### config.mk
export PLATFORM = asap7
export DESIGN_NAME = pipe_hazard_ctrl
export DESIGN_NICKNAME = d
export VERILOG_FILES = /design/src/rtl/hazard_pkg.sv /design/src/rtl/hazard_detect.sv /design/src/rtl/pipe_hazard_ctrl.sv
export SDC_FILE = /design/constraint.sdc
export NUM_CORES = 1
export LEC_CHECK = 0
export ABC_AREA = 1
export BUFFER_PORTS_ARGS = -buffer_cell BUFx3_ASAP7_75t_R
export CAP_MARGIN = 20
export CORE_ASPECT_RATIO = 0.7
export CORE_MARGIN = 1
export CORE_UTILIZATION = 47
export CORNER = BC
export CTS_CLUSTER_SIZE = 12
export DETAILED_ROUTE_END_ITERATION = 8
export GPL_TIMING_DRIVEN = 1
export PLACE_DENSITY = 0.9
export SLEW_MARGIN = 40
export SYNTH_ARGS = -nofsm -noshare
export SYNTH_HDL_FRONTEND = slang
export SYNTH_SLANG_ARGS = --single-unit
### constraint.sdc
# times in ps, capacitances in fF
create_clock -name clk -period 360 [get_ports clk]
set_clock_uncertainty 10 [all_clocks]
set_input_delay 0 -clock clk [delete_from_list [all_inputs] [get_ports clk]]
set_output_delay 0 -clock clk [all_outputs]
set_load 1 [all_outputs]
### src/rtl/hazard_pkg.sv
// Shared types and defaults for the pipeline stall/flush sequencer.
// Consumers: pipe_hazard_ctrl (FSM state, defaults) and hazard_detect.
package hazard_pkg;

  typedef enum logic [1:0] {
    IDLE = 2'd0,
    WAIT = 2'd1,
    ERR  = 2'd2
  } hz_state_e;

  localparam int DEF_REG_W       = 5;
  localparam int DEF_MEM_TIMEOUT = 255;

endpackage

### src/rtl/hazard_detect.sv
// Combinational load-use comparator: flags an ID instruction that reads the
// destination of a load currently in EX (x0 never creates a dependency).
module hazard_detect
  import hazard_pkg::*;
#(
  parameter int REG_W = DEF_REG_W
) (
  input  logic [REG_W-1:0] id_rs1_i,
  input  logic [REG_W-1:0] id_rs2_i,
  input  logic             id_use_rs1_i,
  input  logic             id_use_rs2_i,
  input  logic             ex_mem_read_i,
  input  logic [REG_W-1:0] ex_rd_i,
  output logic             lu_hazard_o
);

  logic rs1Hit;
  logic rs2Hit;

  assign rs1Hit      = id_use_rs1_i && (id_rs1_i == ex_rd_i);
  assign rs2Hit      = id_use_rs2_i && (id_rs2_i == ex_rd_i);
  assign lu_hazard_o = ex_mem_read_i && (ex_rd_i != '0) && (rs1Hit || rs2Hit);

endmodule

### src/rtl/pipe_hazard_ctrl.sv
// Stall/flush sequencer for the 5-stage pipeline: memory handshake FSM with
// timeout watchdog, plus branch/load-use priority mux. HAZARD_PERF_CNT_EN adds perf counters.
module pipe_hazard_ctrl
  import hazard_pkg::*;
#(
  parameter int MEM_TIMEOUT = DEF_MEM_TIMEOUT,
  parameter int REG_W       = DEF_REG_W
) (
  input  logic             clk,
  input  logic             rst,
  input  logic [REG_W-1:0] id_rs1,
  input  logic [REG_W-1:0] id_rs2,
  input  logic             id_use_rs1,
  input  logic             id_use_rs2,
  input  logic             ex_mem_read,
  input  logic [REG_W-1:0] ex_rd,
  input  logic             ex_br_taken,
  input  logic             mem_access,
  input  logic             dmem_ack,
  output logic             dmem_req,
  output logic             pc_en,
  output logic             ifid_en,
  output logic             ifid_flush,
  output logic             idex_en,
  output logic             idex_flush,
  output logic             exmem_en,
  output logic             memwb_flush,
  output logic             err,
  output logic [31:0]      perf_mem_stall,
  output logic [31:0]      perf_lu_stall,
  output logic [31:0]      perf_flush
);

  localparam int CNT_W = (MEM_TIMEOUT > 1) ? $clog2(MEM_TIMEOUT + 1) : 1;

  hz_state_e        state_q;
  logic [CNT_W-1:0] cnt_q;
  logic             err_q;
  logic             luHazard;
  logic             memStall;

  hazard_detect #(.REG_W(REG_W)) u_detect (
    .id_rs1_i      (id_rs1),
    .id_rs2_i      (id_rs2),
    .id_use_rs1_i  (id_use_rs1),
    .id_use_rs2_i  (id_use_rs2),
    .ex_mem_read_i (ex_mem_read),
    .ex_rd_i       (ex_rd),
    .lu_hazard_o   (luHazard)
  );

  assign dmem_req = !rst && (((state_q == IDLE) && mem_access) || (state_q == WAIT));
  assign memStall = dmem_req && !dmem_ack;
  assign err      = err_q && !rst;

  always_ff @(posedge clk) begin
    if (rst) begin
      state_q <= IDLE;
      cnt_q   <= '0;
      err_q   <= 1'b0;
    end else begin
      case (state_q)
        IDLE: begin
          if (memStall) begin
            state_q <= WAIT;
            cnt_q   <= CNT_W'(1);
          end
        end
        WAIT: begin
          if (dmem_ack) begin
            state_q <= IDLE;
          end else if ((MEM_TIMEOUT != 0) && (cnt_q == CNT_W'(MEM_TIMEOUT))) begin
            state_q <= ERR;
            err_q   <= 1'b1;
          end else begin
            cnt_q <= cnt_q + CNT_W'(1);
          end
        end
        ERR:     err_q   <= 1'b1;
        default: state_q <= IDLE;
      endcase
    end
  end

  // A frozen or stalled pipeline holds branch/load-use requests until it moves again.
  always_comb begin
    pc_en       = 1'b0;
    ifid_en     = 1'b0;
    ifid_flush  = 1'b0;
    idex_en     = 1'b0;
    idex_flush  = 1'b0;
    exmem_en    = 1'b0;
    memwb_flush = 1'b0;
    if (rst || (state_q == ERR)) begin
      pc_en = 1'b0;
    end else if (memStall) begin
      memwb_flush = 1'b1;
    end else if (ex_br_taken) begin
      pc_en      = 1'b1;
      ifid_en    = 1'b1;
      idex_en    = 1'b1;
      exmem_en   = 1'b1;
      ifid_flush = 1'b1;
      idex_flush = 1'b1;
    end else if (luHazard) begin
      idex_en    = 1'b1;
      exmem_en   = 1'b1;
      idex_flush = 1'b1;
    end else begin
      pc_en    = 1'b1;
      ifid_en  = 1'b1;
      idex_en  = 1'b1;
      exmem_en = 1'b1;
    end
  end

`ifdef HAZARD_PERF_CNT_EN
  logic [31:0] perfMem_q;
  logic [31:0] perfLu_q;
  logic [31:0] perfFlush_q;
  logic        brApplied;
  logic        luApplied;

  assign brApplied = !rst && (state_q != ERR) && !memStall && ex_br_taken;
  assign luApplied = !rst && (state_q != ERR) && !memStall && !ex_br_taken && luHazard;

  always_ff @(posedge clk) begin
    if (rst) begin
      perfMem_q   <= '0;
      perfLu_q    <= '0;
      perfFlush_q <= '0;
    end else begin
      if (memStall)  perfMem_q   <= perfMem_q + 32'd1;
      if (luApplied) perfLu_q    <= perfLu_q + 32'd1;
      if (brApplied) perfFlush_q <= perfFlush_q + 32'd1;
    end
  end

  assign perf_mem_stall = rst ? '0 : perfMem_q;
  assign perf_lu_stall  = rst ? '0 : perfLu_q;
  assign perf_flush     = rst ? '0 : perfFlush_q;
`else
  assign perf_mem_stall = '0;
  assign perf_lu_stall  = '0;
  assign perf_flush     = '0;
`endif

endmodule

### asap7_excerpts/config.mk
# Some lines of asap7/config.mk
# A value set with ?= is a default, which the design's own settings replace.
export DONT_USE_CELLS          = *x1p*_ASAP7* *xp*_ASAP7*
export DONT_USE_CELLS          += SDF* ICG*
export IO_PLACER_H             ?= M4
export IO_PLACER_V             ?= M5
export PLACE_DENSITY ?= 0.60
export MIN_ROUTING_LAYER       ?= M2
export MIN_CLK_ROUTING_LAYER   ?= M4
export MAX_ROUTING_LAYER       ?= M7
### asap7_excerpts/tech.lef
# Some lines of asap7/lef/asap7_tech_1x_201209.lef
LAYER M1
  TYPE ROUTING ;
  DIRECTION VERTICAL ;
  PITCH 0.036 ;
  WIDTH 0.018 ;
END M1
LAYER M2
  TYPE ROUTING ;
  DIRECTION HORIZONTAL ;
  WIDTH 0.018 ;
  PITCH 0.045 0.036 ;
END M2
LAYER M3
  TYPE ROUTING ;
  DIRECTION VERTICAL ;
  PITCH 0.036 ;
  WIDTH 0.018 ;
END M3
LAYER M4
  TYPE ROUTING ;
  DIRECTION HORIZONTAL ;
  PITCH 0.048 ;
  WIDTH 0.024 ;
END M4
LAYER M5
  TYPE ROUTING ;
  DIRECTION VERTICAL ;
  PITCH 0.048 ;
  WIDTH 0.024 ;
END M5
LAYER M6
  TYPE ROUTING ;
  DIRECTION HORIZONTAL ;
  PITCH 0.064 ;
  WIDTH 0.032 ;
END M6
LAYER M7
  TYPE ROUTING ;
  DIRECTION VERTICAL ;
  PITCH 0.064 ;
  WIDTH 0.032 ;
  TYPE ROUTING ;
  DIRECTION VERTICAL ;
END M7
# Some lines of asap7/lef/asap7sc7p5t_28_R_1x_220121a.lef
SITE asap7sc7p5t
  CLASS CORE ;
  SIZE 0.054 BY 0.270 ;
END asap7sc7p5t
### asap7_excerpts/setRC.tcl
# Some lines of asap7/setRC.tcl
# Resistance in kohm and capacitance in fF, per um of wire. Final timing uses extracted values instead.
set_layer_rc -layer M2 -resistance 4.62311E-02 -capacitance 1.84542E-01
set_layer_rc -layer M3 -resistance 3.63251E-02 -capacitance 1.53955E-01
set_layer_rc -layer M4 -resistance 2.03083E-02 -capacitance 1.89434E-01
set_layer_rc -layer M5 -resistance 1.93005E-02 -capacitance 1.71593E-01
set_layer_rc -layer M6 -resistance 1.18619E-02 -capacitance 1.76146E-01
set_layer_rc -layer M7 -resistance 1.25311E-02 -capacitance 1.47030E-01
set_wire_rc -signal -resistance 3.23151E-02 -capacitance 1.73323E-01
set_wire_rc -clock -resistance 5.13971E-02 -capacitance 1.44549E-01
### asap7_excerpts/cells.lib
/* An excerpt, not the whole library; the values are those that the flow read. Cells: for some kinds
   of gate, the type with the most total area after synthesis (run 1). Some cells of the worst setup
   path after synthesis (run 1) are included. Delay tables are given for some arcs of that path. All
   files have the units and conditions of the first. Other cells, attributes and tables are omitted.
   */
/* asap7/lib/NLDM/asap7sc7p5t_AO_RVT_FF_nldm_211120.lib.gz */
library (asap7sc7p5t_AO_RVT_FF_nldm_211120) {
  delay_model : table_lookup;
  capacitive_load_unit (1,ff);
  leakage_power_unit : "1pW";
  time_unit : "1ps";
  voltage_unit : "1V";
  nom_temperature : 0;
  nom_voltage : 0.77;
  operating_conditions (PVT_0P77V_0C) {
    process : 1;
    temperature : 0;
    voltage : 0.77;
  }
  lu_table_template (delay_template_7x7_x1) {
    variable_1 : input_net_transition;
    variable_2 : total_output_net_capacitance;
  }
  cell (AOI21x1_ASAP7_75t_R) {
    area : 0.11664;
    leakage_power () {
      value : 80.7926;
    }
    pin (Y) {
      direction : output;
      function : "(!A1 * !B) + (!A2 * !B)";
      timing () {
        related_pin : "A2";
        timing_sense : negative_unate;
        timing_type : combinational;
        cell_rise (delay_template_7x7_x1) {
          index_1 ("5, 10, 20, 40, 80, 160, 320");
          index_2 ("0.36, 0.72, 1.44, 2.88, 5.76, 11.52, 23.04");
          values ( \
            "6.61904, 7.57595, 9.43794, 13.1391, 20.4504, 35.0378, 64.2007", \
            "7.76555, 8.77546, 10.6628, 14.3608, 21.6687, 36.3202, 65.4578", \
            "9.39493, 10.5845, 12.7651, 16.7629, 24.143, 38.7732, 67.8957", \
            "11.7534, 13.1869, 15.8286, 20.4805, 28.7235, 43.594, 72.5818", \
            "15.2158, 17.0023, 20.3459, 26.1667, 36.0269, 52.7429, 82.5106", \
            "20.6427, 22.9044, 27.1395, 34.3163, 46.5634, 66.3428, 100.886", \
            "29.273, 32.1719, 37.6842, 47.0505, 62.379, 87.3435, 128.041" \
          );
        }
      }
    }
    pin (A1) {
      direction : input;
      capacitance : 1.23979;
    }
    pin (A2) {
      direction : input;
      capacitance : 1.08977;
    }
    pin (B) {
      direction : input;
      capacitance : 1.24162;
    }
  }
}
/* asap7/lib/NLDM/asap7sc7p5t_INVBUF_RVT_FF_nldm_220122.lib.gz */
library (asap7sc7p5t_INVBUF_RVT_FF_nldm_211120) {
  cell (BUFx2_ASAP7_75t_R) {
    area : 0.0729;
    leakage_power () {
      value : 86.9786;
    }
    pin (Y) {
      direction : output;
      function : "A";
    }
    pin (A) {
      direction : input;
      capacitance : 0.577042;
    }
  }
}
/* asap7/lib/NLDM/asap7sc7p5t_SIMPLE_RVT_FF_nldm_211120.lib.gz */
library (asap7sc7p5t_SIMPLE_RVT_FF_nldm_250407) {
  lu_table_template (delay_template_7x7) {
    variable_1 : input_net_transition;
    variable_2 : total_output_net_capacitance;
  }
  cell (NAND3x1_ASAP7_75t_R) {
    area : 0.16038;
    cell_leakage_power : 109.163;
    leakage_power () {
      value : 109.163;
    }
    pin (Y) {
      direction : output;
      function : "(!A) + (!B) + (!C)";
    }
    pin (A) {
      direction : input;
      capacitance : 1.42068;
    }
    pin (B) {
      direction : input;
      capacitance : 1.38196;
    }
    pin (C) {
      direction : input;
      capacitance : 1.33341;
    }
  }
  cell (NOR3x2_ASAP7_75t_R) {
    area : 0.2916;
    pin (Y) {
      direction : output;
      function : "(!A * !B * !C)";
      timing () {
        related_pin : "A";
        timing_sense : negative_unate;
        timing_type : combinational;
        cell_fall (delay_template_7x7) {
          index_1 ("5, 10, 20, 40, 80, 160, 320");
          index_2 ("1.44, 2.88, 5.76, 11.52, 23.04, 46.08, 92.16");
          values ( \
            "6.8736, 8.78423, 12.3652, 19.2429, 32.7934, 59.7337, 113.56", \
            "8.31206, 10.2311, 13.8524, 20.7942, 34.3865, 61.3881, 115.228", \
            "10.2493, 12.7746, 16.8942, 23.8987, 37.5592, 64.5868, 118.51", \
            "12.8707, 16.1355, 21.4776, 29.9639, 43.8891, 71.0152, 125.013", \
            "16.5309, 20.7167, 27.6834, 38.7476, 55.9961, 83.9249, 137.911", \
            "21.755, 27.2284, 36.1958, 50.6947, 73.3796, 108.117, 163.877", \
            "29.2134, 36.3377, 48.2366, 66.9949, 96.6545, 142.219, 212.179" \
          );
        }
      }
    }
    pin (A) {
      direction : input;
      capacitance : 2.90047;
    }
    pin (B) {
      direction : input;
      capacitance : 2.83544;
    }
    pin (C) {
      direction : input;
      capacitance : 2.63188;
    }
  }
  cell (XNOR2x2_ASAP7_75t_R) {
    area : 0.16038;
    cell_leakage_power : 154.365;
    leakage_power () {
      value : 154.365;
    }
    pin (Y) {
      direction : output;
      function : "(A * B) + (!A * !B)";
    }
    pin (A) {
      direction : input;
      capacitance : 1.08224;
    }
    pin (B) {
      direction : input;
      capacitance : 1.01434;
    }
  }
}
/* asap7/lib/NLDM/asap7sc7p5t_SEQ_RVT_FF_nldm_220123.lib */
library (asap7sc7p5t_SEQ_RVT_FF_nldm_220123) {
  cell (DFFHQNx1_ASAP7_75t_R) {
    area : 0.2916;
    leakage_power () {
      value : 150.698;
    }
    pin (QN) {
      direction : output;
      function : "IQN";
    }
    pin (CLK) {
      direction : input;
      capacitance : 0.52201;
    }
    pin (D) {
      direction : input;
      capacitance : 0.62135;
    }
    ff (IQN,IQNN) {
      clocked_on : "CLK";
      next_state : "!D";
    }
  }
}
* Use of the excerpt's cells after synthesis (run 1)
Cells by type:
- BUFx2 | count 99, area of all instances 7.217 um^2
- DFFHQNx1 | count 11, area of all instances 3.208 um^2
- AOI21x1 | count 13, area of all instances 1.516 um^2
- NAND3x1 | count 9, area of all instances 1.443 um^2
- XNOR2x2 | count 8, area of all instances 1.283 um^2
- NOR3x2 | count 2, area of all instances 0.583 um^2
- types not in the excerpt (22) | count 77, area of all instances 7.086 um^2
- all cells | count 219, area of all instances 22.337 um^2

* Worst setup path after synthesis (run 1), arc by arc
OpenSTA, ideal clock, no wires.
Launch: path kind reg2reg, launch clock arrival 0.0 ps
Arc by arc:
- DFFHQNx1 | pins CLK -> QN, edge in and out rise -> rise, input transition 0.0 ps, output load 6.73 fF, arc delay 52.8 ps, output arrival 52.8 ps
- NOR3x2 | pins B -> Y, edge in and out rise -> fall, input transition 47.4 ps, output load 3.50 fF, arc delay 21.1 ps, output arrival 73.8 ps
- NAND3x1 | pins A -> Y, edge in and out fall -> rise, input transition 22.8 ps, output load 3.82 fF, arc delay 21.6 ps, output arrival 95.4 ps
- NOR3x2 | pins A -> Y, edge in and out rise -> fall, input transition 34.3 ps, output load 3.79 fF, arc delay 16.8 ps, output arrival 112.2 ps
- AOI21x1 | pins A2 -> Y, edge in and out fall -> rise, input transition 22.0 ps, output load 8.31 fF, arc delay 31.1 ps, output arrival 143.3 ps
- OA21x2 | pins A1 -> Y, edge in and out rise -> rise, input transition 53.4 ps, output load 0.62 fF, arc delay 24.6 ps, output arrival 167.9 ps
End of the path: data arrival time 167.9 ps, data required time 334.8 ps, slack 167.0 ps

==> results.toml, run 1 <==
[synthesis]
synthXorXnorAreaFrac = 0.0862
synthSimpleGateAreaFrac = 0.247
synth_compound_area_frac = 0.133
syn_inst = 219
ys_types = 28
ys_ff_latch = 11
ys.warnings.count = 1
synth-seq-area-share = 0.144
synth_fa_ha_area_frac = 0
avgSynthCellArea_um2 = 0.102
synth_comb_area_leader = "buffers and inverters"
syn_area_um2 = 22.3

[layout]
diodes = 0
syn2layout_area_growth_pct = 4.04
design_area_um2 = 23.2
drive_gt1_frac = 0.248
fin_nets = 274
fill_cells = 244

[power]
peakVddDrop_mv = 1.52
p_per_area_mw_per_mm2 = 5210
p_leak_nw = 11.9

[routing]
wl_m4_um = 63
num_vias = 1420
wl_m2_um = 109
wl_per_cell_um = 1.36
drt-total-wl_um = 397
drtIter0Drc = 2
final_antenna_net_count = 0
firstDrtPassIters = 3
vias_per_cell = 4.86
wl_m3_um = 146
drc = 0
top_layer_used = "M5"

[setup_path]
path_cells = "INVx2 > OA211x2 > AND2x4 > OR3x1 > AOI21x1 > BUFx3"
worst_path_max_delay_cell = "DFFHQNx1"
startpoint_type = "flip-flop"
slowest_delay_ps = 48
cp_max_fo = 4
crit_end = "ifid_en"
reg2reg_from = "cnt_q[1]"
cp_num_cells = 6
ff2ff_path_depth = 6
crit_family = "flip-flops"
regToRegEndpoint = "cnt_q[4]"
crit_type = "reg -> out"
cp.buffers_inverters = 2
startpoint = "state_q[0]"
crit_arrival_ps = 194
required_ps = 350
rrSetupSlack_ps = 162
end_kind = "output pin"

[clocking]
root_buffer = "BUFx2"
htree_levels = 1
cts_sinks = 11
clk_pin_slew_ps = 16
postCtsResizedCells = 0
cts_buffers = 3
cts_buffer_depth = 2
clk_latency_ps = 30
tritoncts = "built"

[sta]
period_minus_slack_ps = 204
worst_pin_slew_ps = 74.0
totalNegativeSetupSlack_ps = 0
grt_setup_unrepaired = "no"
drv_slew = 0
max_slew_margin = 0.769
post-route-period-util = 0.566
finalHoldViolations = 0
fmax_mhz = 4910
setup_viol = 0

[placed_design]
gp_congestion = 0.522
placed_area_um2 = 22.8
portBuffers = 31
post-dp-hpwl_um = 367

[outcome]
status = "completed"

[min_path]
hp-class = "in -> reg"
holdPathStages = 4

[floorplanning]
fp.dieArea_um2 = 79.5
std_cell_rows = 21
num_io_pins = 128
die_w_um = 10.2
die_y_um = 7.77
coreArea_um2 = 46.5
start_util = 0.480

[global_routing]
grt_pass1_vias = 1499
gr-total-overflow = 0
grt_usage = 0.0590
grt_max_degree = 11
grt_pass1_wl_um = 611

[job]
maxCapViolations = 0
-- worst min path at each step --
stage,from,end,slack (ps)
final,rst,err_q,4
after global routing,rst,err_q,5
after CTS,rst,err_q,4
after detailed placement,rst,err_q,9
after global placement,rst,cnt_q[0],9
after floorplan,rst,cnt_q[7],-6
-- per-layer routing --
| metal | vias up | track usage |
|---|---|---|
| M7 | - | 0 |
| M6 | 0 | 0 |
| M5 | 0 | 0.0644 |
| M4 | 86 | 0.0400 |
| M3 | 145 | 0.0952 |
| M2 | 637 | 0.100 |
| M1 | 552 | - |
-- state kept, by name, summed over array words and instances (netlist names) --
signal / count
err_q: 1
cnt_q: 8
state_q: 2
-- worst register-to-register path, stage delays in order, from the launching register on --
cell and delay [ps]:
DFFHQNx1 58, NOR3x2 23, NAND3x1 22, NOR3x2 18
AOI21x1 33, OAI21x1 15, AOI21x1 10
-- per-stage QoR --
stage / cells / setup slack, ps / hold slack, ps / util / total power, mW
finish: 292 / 156 / 4.33 / 0.499 / 0.121
CTS: 292 / 156 / 4.46 / 0.499 / 0.121
global route: 292 / 151 / 4.85 / 0.499 / 0.126
floorplan: 314 / 167 / -5.63 / - / 0.102
detailed placement: 286 / 159 / 8.84 / 0.490 / 0.0905
global placement: 286 / 162 / 8.74 / 0.490 / 0.0902
-- cell usage after synthesis (all sizes together) --
cell type,n,area [um^2]
AND3,10,0.991
NOR3,4,0.904
OAI21,9,1.05
INV,22,1.05
AOI21,13,1.52
XNOR2,8,1.28
NAND3,9,1.44
AND4,1,0.102
OA211,1,0.117
NAND2,7,0.612
XOR2,4,0.642
OR3,1,0.0875
OA21,2,0.204
TIELO,1,0.0437
DFFHQN,11,3.21
AO21,1,0.0875
NOR2,10,0.933
BUF,101,7.63
AND2,3,0.321
OR5,1,0.117
-- logic make-up after synthesis --
family                    Yosys count
DFF                                11
and+or+nand+nor                    46
xor gates and xnor gates           12
other                               1
AOI/OAI and AO/OA                  26
buffers and inverters             123
-- layout make-up --
type                       instances  area, um^2  area share
clock buffer                       4       0.292      0.0125
inverter                          22        1.05      0.0452
multi-input combinational         84        10.4       0.448
sequential                        11        3.21       0.138
tap                               42        1.22      0.0527
tie                               96        4.20       0.181
timing repair buffer              33        2.86       0.123
-- cells in the final DEF (no fill, tap or decap), drive strengths merged --
master | netlist | layout
BUF | 101 | 37
XNOR2 | 8 | 8
AND2 | 3 | 3
AND3 | 10 | 10
INV | 22 | 22
AOI21 | 13 | 13
OA21 | 2 | 2
XOR2 | 4 | 4
OR5 | 1 | 1
AO21 | 1 | 1
OR3 | 1 | 1
AND4 | 1 | 1
DFFHQN | 11 | 11
NOR2 | 10 | 10
OA211 | 1 | 1
NAND3 | 9 | 9
NAND2 | 7 | 7
OAI21 | 9 | 9
NOR3 | 4 | 4
TIELO | 1 | 96
-- power by group --
part	leakage (nW)	switching, mW	internal [mW]
Combinational	9.95	0.0237	0.0191
Clock	0.174	0.0159	0.0147
Sequential	1.81	0.00107	0.0467
Total	11.9	0.0407	0.0805
-- repair_timing --
item | in CTS | in global routing
endpoints found under the hold margin | 11 | 0
hold buffers | 2 | 0
setup buffers | 0 | 0
No activity file was read; power rests on OpenSTA's default activity.
==> run 2, diff against run 1 <==
--- a/config.mk
+++ b/config.mk
@@ -10,12 +10,12 @@
 export CAP_MARGIN = 20
 export CORE_ASPECT_RATIO = 0.7
 export CORE_MARGIN = 1
-export CORE_UTILIZATION = 47
+export CORE_UTILIZATION = 43
 export CORNER = BC
 export CTS_CLUSTER_SIZE = 12
 export DETAILED_ROUTE_END_ITERATION = 8
 export GPL_TIMING_DRIVEN = 1
-export PLACE_DENSITY = 0.9
+export PLACE_DENSITY = 0.83
 export SLEW_MARGIN = 40
 export SYNTH_ARGS = -nofsm -noshare
 export SYNTH_HDL_FRONTEND = slang
==> constraint.sdc (replaced) <==
# times in ps, capacitances in fF
create_clock -name clk -period 200 [get_ports clk]
set_clock_uncertainty 10 [all_clocks]
set_input_delay 0 -clock clk [delete_from_list [all_inputs] [get_ports clk]]
set_output_delay 0 -clock clk [all_outputs]
set_load 1 [all_outputs]
==> run 2 against run 1 <==
Net effect:
- global-route usage decreased by 0.24 points
- via count increased by 3.0%
- wire length increased by 0.50%
- final cell count increased by 2.1%
- worst setup slack got worse by 150 ps
- count of clock-buffer cells in the layout unchanged
- design area increased by 1.9%
- sequential cell count unchanged
- sequential share of layout area decreased by 0.14 points
- combinational power increased by 82%
- first-iteration DRC count increased to 7.5 times the previous value
- clock power increased by 80%
- critical path type unchanged
- critical endpoint is now pc_en
- largest power group unchanged
==> results.toml, run 2 (synthesis gave the netlist of run 1 again) <==
[outcome]
status = "completed"

[setup_path]
cp_num_cells = 6
required_ps = 190
crit_arrival_ps = 183
crit_type = "reg -> out"
startpoint_type = "flip-flop"
path_cells = "INVx2 > OA211x2 > AND2x4 > OR3x2 > AOI21x1 > BUFx3"
startpoint = "state_q[0]"
crit_family = "simple AND/OR/NAND/NOR gates"
slowest_delay_ps = 42
ff2ff_path_depth = 6
rrSetupSlack_ps = 9
worst_path_max_delay_cell = "DFFHQNx1"
crit_end = "pc_en"
cp_max_fo = 4
regToRegEndpoint = "cnt_q[3]"
cp.buffers_inverters = 2
reg2reg_from = "cnt_q[1]"
end_kind = "output pin"

[sta]
period_minus_slack_ps = 193
fmax_mhz = 5180
drv_slew = 0
setup_viol = 0
totalNegativeSetupSlack_ps = 0
max_slew_margin = 0.771
finalHoldViolations = 0
post-route-period-util = 0.964
grt_setup_unrepaired = "no"
worst_pin_slew_ps = 73.4
setup_slack_ps = 7.12

[power]
p_leak_nw = 12.6
total_power_uw = 219
peakVddDrop_mv = 3.14
p_per_area_mw_per_mm2 = 9240

[routing]
final_antenna_net_count = 0
wl_per_cell_um = 1.34
drt-total-wl_um = 399
firstDrtPassIters = 2
vias_per_cell = 4.91
num_vias = 1463
drtIter0Drc = 15
drc = 0

[layout]
largest_reg_flops = 8
largest-register = "cnt_q"
fill_cells = 283
fin_nets = 278
layout_common_cells = "TIELOx1, BUFx3, INVx1, AOI21x1"
syn2layout_area_growth_pct = 6.07
top_regs = "cnt_q (8), state_q (2), err_q (1)"
multi_input_area_um2 = 10.4
diodes = 0
drive_gt1_frac = 0.272
ff_latch_area_um2 = 3.24
mostFrequentLayoutCell = "TIELOx1"

[clocking]
tritoncts = "built"
htree_levels = 1
clk_latency_ps = 30
cts_sinks = 11
root_buffer = "BUFx2"
cts_buffer_depth = 2
clk_pin_slew_ps = 16
cts_buffers = 3

[placed_design]
portBuffers = 31
post-dp-hpwl_um = 359
place_ws_ps = 0.387
gp_congestion = 0.531

[floorplanning]
start_util = 0.438
num_io_pins = 128
die_y_um = 8.03
die_w_um = 10.6
fp.dieArea_um2 = 85.2
coreArea_um2 = 51.0
std_cell_rows = 22

[global_routing]
grt_pass1_vias = 1517
gr-total-overflow = 0
grt_pass1_wl_um = 625
grt_max_degree = 11
grt_usage = 0.0567

[min_path]
hp-class = "in -> reg"
holdCritStartpoint = "rst"

[job]
maxCapViolations = 0
==> run 2: worst reg2reg max path, stage by stage (launching register included) <==
cell      delay, ps
DFFHQNx2         55
NOR3x2           21
NAND3x1          23
NOR3x2           14
AOI21x1          33
OAI21x1          16
AOI21x1          10
==> run 2: report_power, final <==
part | internal, mW | switching (mW)
registers | 0.0842 | 0.00174
logic | 0.0348 | 0.0429
clock network | 0.0265 | 0.0287
==> run 2: layout make-up <==
cell class	instances	share of cell area
inverters	22	0.0443
well taps	44	0.0542
repair buffers	37	0.135
flip-flops and latches	11	0.137
tie cells	96	0.177
multi-input cells	84	0.440
clock buffers	4	0.0123
==> run 2: routing by layer <==
layer,global-route usage,vias up,wire length (um)
M3,0.0993,146,154
M1,-,560,-
M5,0.0369,0,51
M2,0.0981,679,124
M4,0.0483,78,68
M6,0,0,0
M7,0,-,0
==> run 2: stage by stage <==
step | area, um^2 | util | instances | hold WS, ps
2_1_floorplan | 26.5 | - | 314 | -5.63
3_3_place_gp | 23.0 | 0.452 | 290 | 8.97
3_5_place_dp | 23.0 | 0.452 | 290 | 9.22
4_1_cts | 23.6 | 0.464 | 298 | 5.08
5_1_grt | 23.7 | 0.465 | 298 | 5.31
6_report | 23.7 | 0.465 | 298 | 4.31
==> run 2: worst min path at each step <==
stage / slack, ps / depth (start not counted) / end
CTS: 5 / 4 / err_q
detailed placement: 9 / 2 / err_q
global placement: 9 / 2 / cnt_q[1]
finish: 4 / 4 / err_q
floorplan: -6 / 2 / cnt_q[7]
global route: 5 / 4 / cnt_q[6]
==> run 2: what timing repair did <==
action / in CTS / in global routing
setup buffers: 2 / 0
hold buffers: 2 / 0
cloned: 0 / 0
endpoints found under the hold margin: 11 / 0
setup endpoints to repair: 5 / 10
resized for setup: 0 / 3
==> run 3, diff against run 2 <==
--- a/config.mk
+++ b/config.mk
@@ -6,16 +6,16 @@
 export NUM_CORES = 1
 export LEC_CHECK = 0
 export ABC_AREA = 1
-export BUFFER_PORTS_ARGS = -buffer_cell BUFx3_ASAP7_75t_R
 export CAP_MARGIN = 20
 export CORE_ASPECT_RATIO = 0.7
 export CORE_MARGIN = 1
-export CORE_UTILIZATION = 43
+export CORE_UTILIZATION = 50
 export CORNER = BC
 export CTS_CLUSTER_SIZE = 12
 export DETAILED_ROUTE_END_ITERATION = 8
+export DONT_BUFFER_PORTS = 1
 export GPL_TIMING_DRIVEN = 1
-export PLACE_DENSITY = 0.83
+export PLACE_DENSITY = 0.69
 export SLEW_MARGIN = 40
 export SYNTH_ARGS = -nofsm -noshare
 export SYNTH_HDL_FRONTEND = slang
==> run 3 against run 2 <==
Net effect:
- design area is 11% lower
- wire length is 4.5% lower
- critical path type unchanged
- utilization is 3.0 points higher
- count of clock-buffer cells in the layout stayed put
- critical path depth is 1 lower
- worst setup slack better by 0.21 ps
- largest power group unchanged
- hold slack worse by 1.7 ps
- maximum frequency is 0.11% higher
- sequential power hardly changed
- power is 8.3% lower
- sequential cell count stayed put
- non-clock buffer count is 27 lower
==> results.toml, run 3 (synthesis gave the netlist of run 1 again) <==
[outcome]
status = "completed"

[clocking]
cts_buffer_depth = 2
tritoncts = "built"
cts_sinks = 11
htree_levels = 1
cts_buffers = 3
root_buffer = "BUFx2"
clk_latency_ps = 30
clk_pin_slew_ps = 16
cts_setup_buffers = 0

[sta]
max_slew_margin = 0.805
setup_slack_ps = 7.33
worst_pin_slew_ps = 62.3
finalHoldViolations = 0
fmax_mhz = 5190
grt_setup_unrepaired = "no"
totalNegativeSetupSlack_ps = 0
period_minus_slack_ps = 193
setup_viol = 0
hold_ws_ps = 2.66
drv_slew = 0
post-route-period-util = 0.963

[power]
total_power_uw = 201
switching_share = 0.343
comb_power_share = 0.292
p_int_uw = 132
power.switching_uw = 68.8
p_leak_nw = 10.8
clkPwrFrac = 0.280
p_per_area_mw_per_mm2 = 9480
peakVddDrop_mv = 2.36
p_seq_frac = 0.428

[layout]
layout_common_cells = "TIELOx1, INVx1, AOI21x1, BUFx2, DFFHQNx1"
fill_cells = 254
post-route-util = 0.494
syn2layout_area_growth_pct = -5.16
largest_reg_flops = 8
drive_gt1_frac = 0.176
fin_nets = 251
largest-register = "cnt_q"
diodes = 0
top_regs = "cnt_q (8), state_q (2), err_q (1)"
mostFrequentLayoutCell = "TIELOx1"

[global_routing]
grt_pass1_vias = 1396
grt_max_degree = 10
grt_pass1_wl_um = 593
grt_usage = 0.0598
gr-total-overflow = 0

[placed_design]
portBuffers = 0
place_ws_ps = 2.60
gp_congestion = 0.486
post-dp-hpwl_um = 342

[setup_path]
crit_arrival_ps = 183
end_kind = "output pin"
startpoint_type = "flip-flop"
required_ps = 190
crit_type = "reg -> out"
cp_max_fo = 4

[min_path]
hp-class = "in -> reg"

[routing]
drt-total-wl_um = 381
firstDrtPassIters = 2
final_antenna_net_count = 0
vias_per_cell = 4.84
num_vias = 1291
drc = 0
wl_per_cell_um = 1.43
drtIter0Drc = 5

[job]
maxCapViolations = 0

[floorplanning]
fp.dieArea_um2 = 75.8
std_cell_rows = 20
coreArea_um2 = 42.9
die_w_um = 9.99
start_util = 0.521
die_y_um = 7.59
num_io_pins = 128
## run 3: changes by cell type in the layout (fill, tap and decap cells not counted), sizes merged
cell  previous run  this run
BUF             41        14
## run 3: path summary, 6_finish.rpt
check,slack (ps),to,start,depth (start not counted)
setup / recovery,7,pc_en,state_q[0],5
hold / removal,3,state_q[0],rst,5
setup reg to reg,8,cnt_q[4],cnt_q[0],6
hold reg to reg,41,err_q,err_q,2
## run 3: stage by stage
| stage | std cells | area [um^2] |
|---|---|---|
| 2_1_floorplan | 314 | 26.5 |
| 3_3_place_gp | 257 | 20.4 |
| 3_5_place_dp | 257 | 20.4 |
| 4_1_cts | 267 | 21.2 |
| 5_1_grt | 267 | 21.2 |
| 6_report | 267 | 21.2 |
## run 3: power by group through the flow
stage / clock network, mW / logic (mW) / registers [mW]
floorplan: 0 / 0.0952 / 0.0887
global placement: 0 / 0.0523 / 0.0888
detailed placement: 0 / 0.0524 / 0.0888
CTS: 0.0568 / 0.0567 / 0.0859
global route: 0.0597 / 0.0628 / 0.0858
finish: 0.0563 / 0.0586 / 0.0859
## run 3: layout make-up
type | instances | area [um^2] | area share
multi-input combinational | 84 | 10.4 | 0.491
tie | 96 | 4.20 | 0.198
sequential | 11 | 3.22 | 0.152
tap | 40 | 1.17 | 0.0551
inverter | 22 | 1.05 | 0.0496
timing repair buffer | 10 | 0.846 | 0.0399
clock buffer | 4 | 0.292 | 0.0138
## run 3: critical path, stage by stage (launching register included)
cell and delay, ps:
DFFHQNx1 48, INVx2 10, OA211x2 28, AND2x4 18
OR3x1 30, AOI21x1 19
## run 3: routing by layer
layer | global-route usage | routed length [um]
M2 | 0.111 | 123
M3 | 0.0856 | 119
M4 | 0.0598 | 89
M5 | 0.0484 | 49
M6 | 0 | 0
M7 | 0 | 0
## run 3: timing repair
action	in CTS	in global routing
hold buffers	6	0
resized for setup	0	1
endpoints found under the hold margin	12	0
setup endpoints to repair	0	7
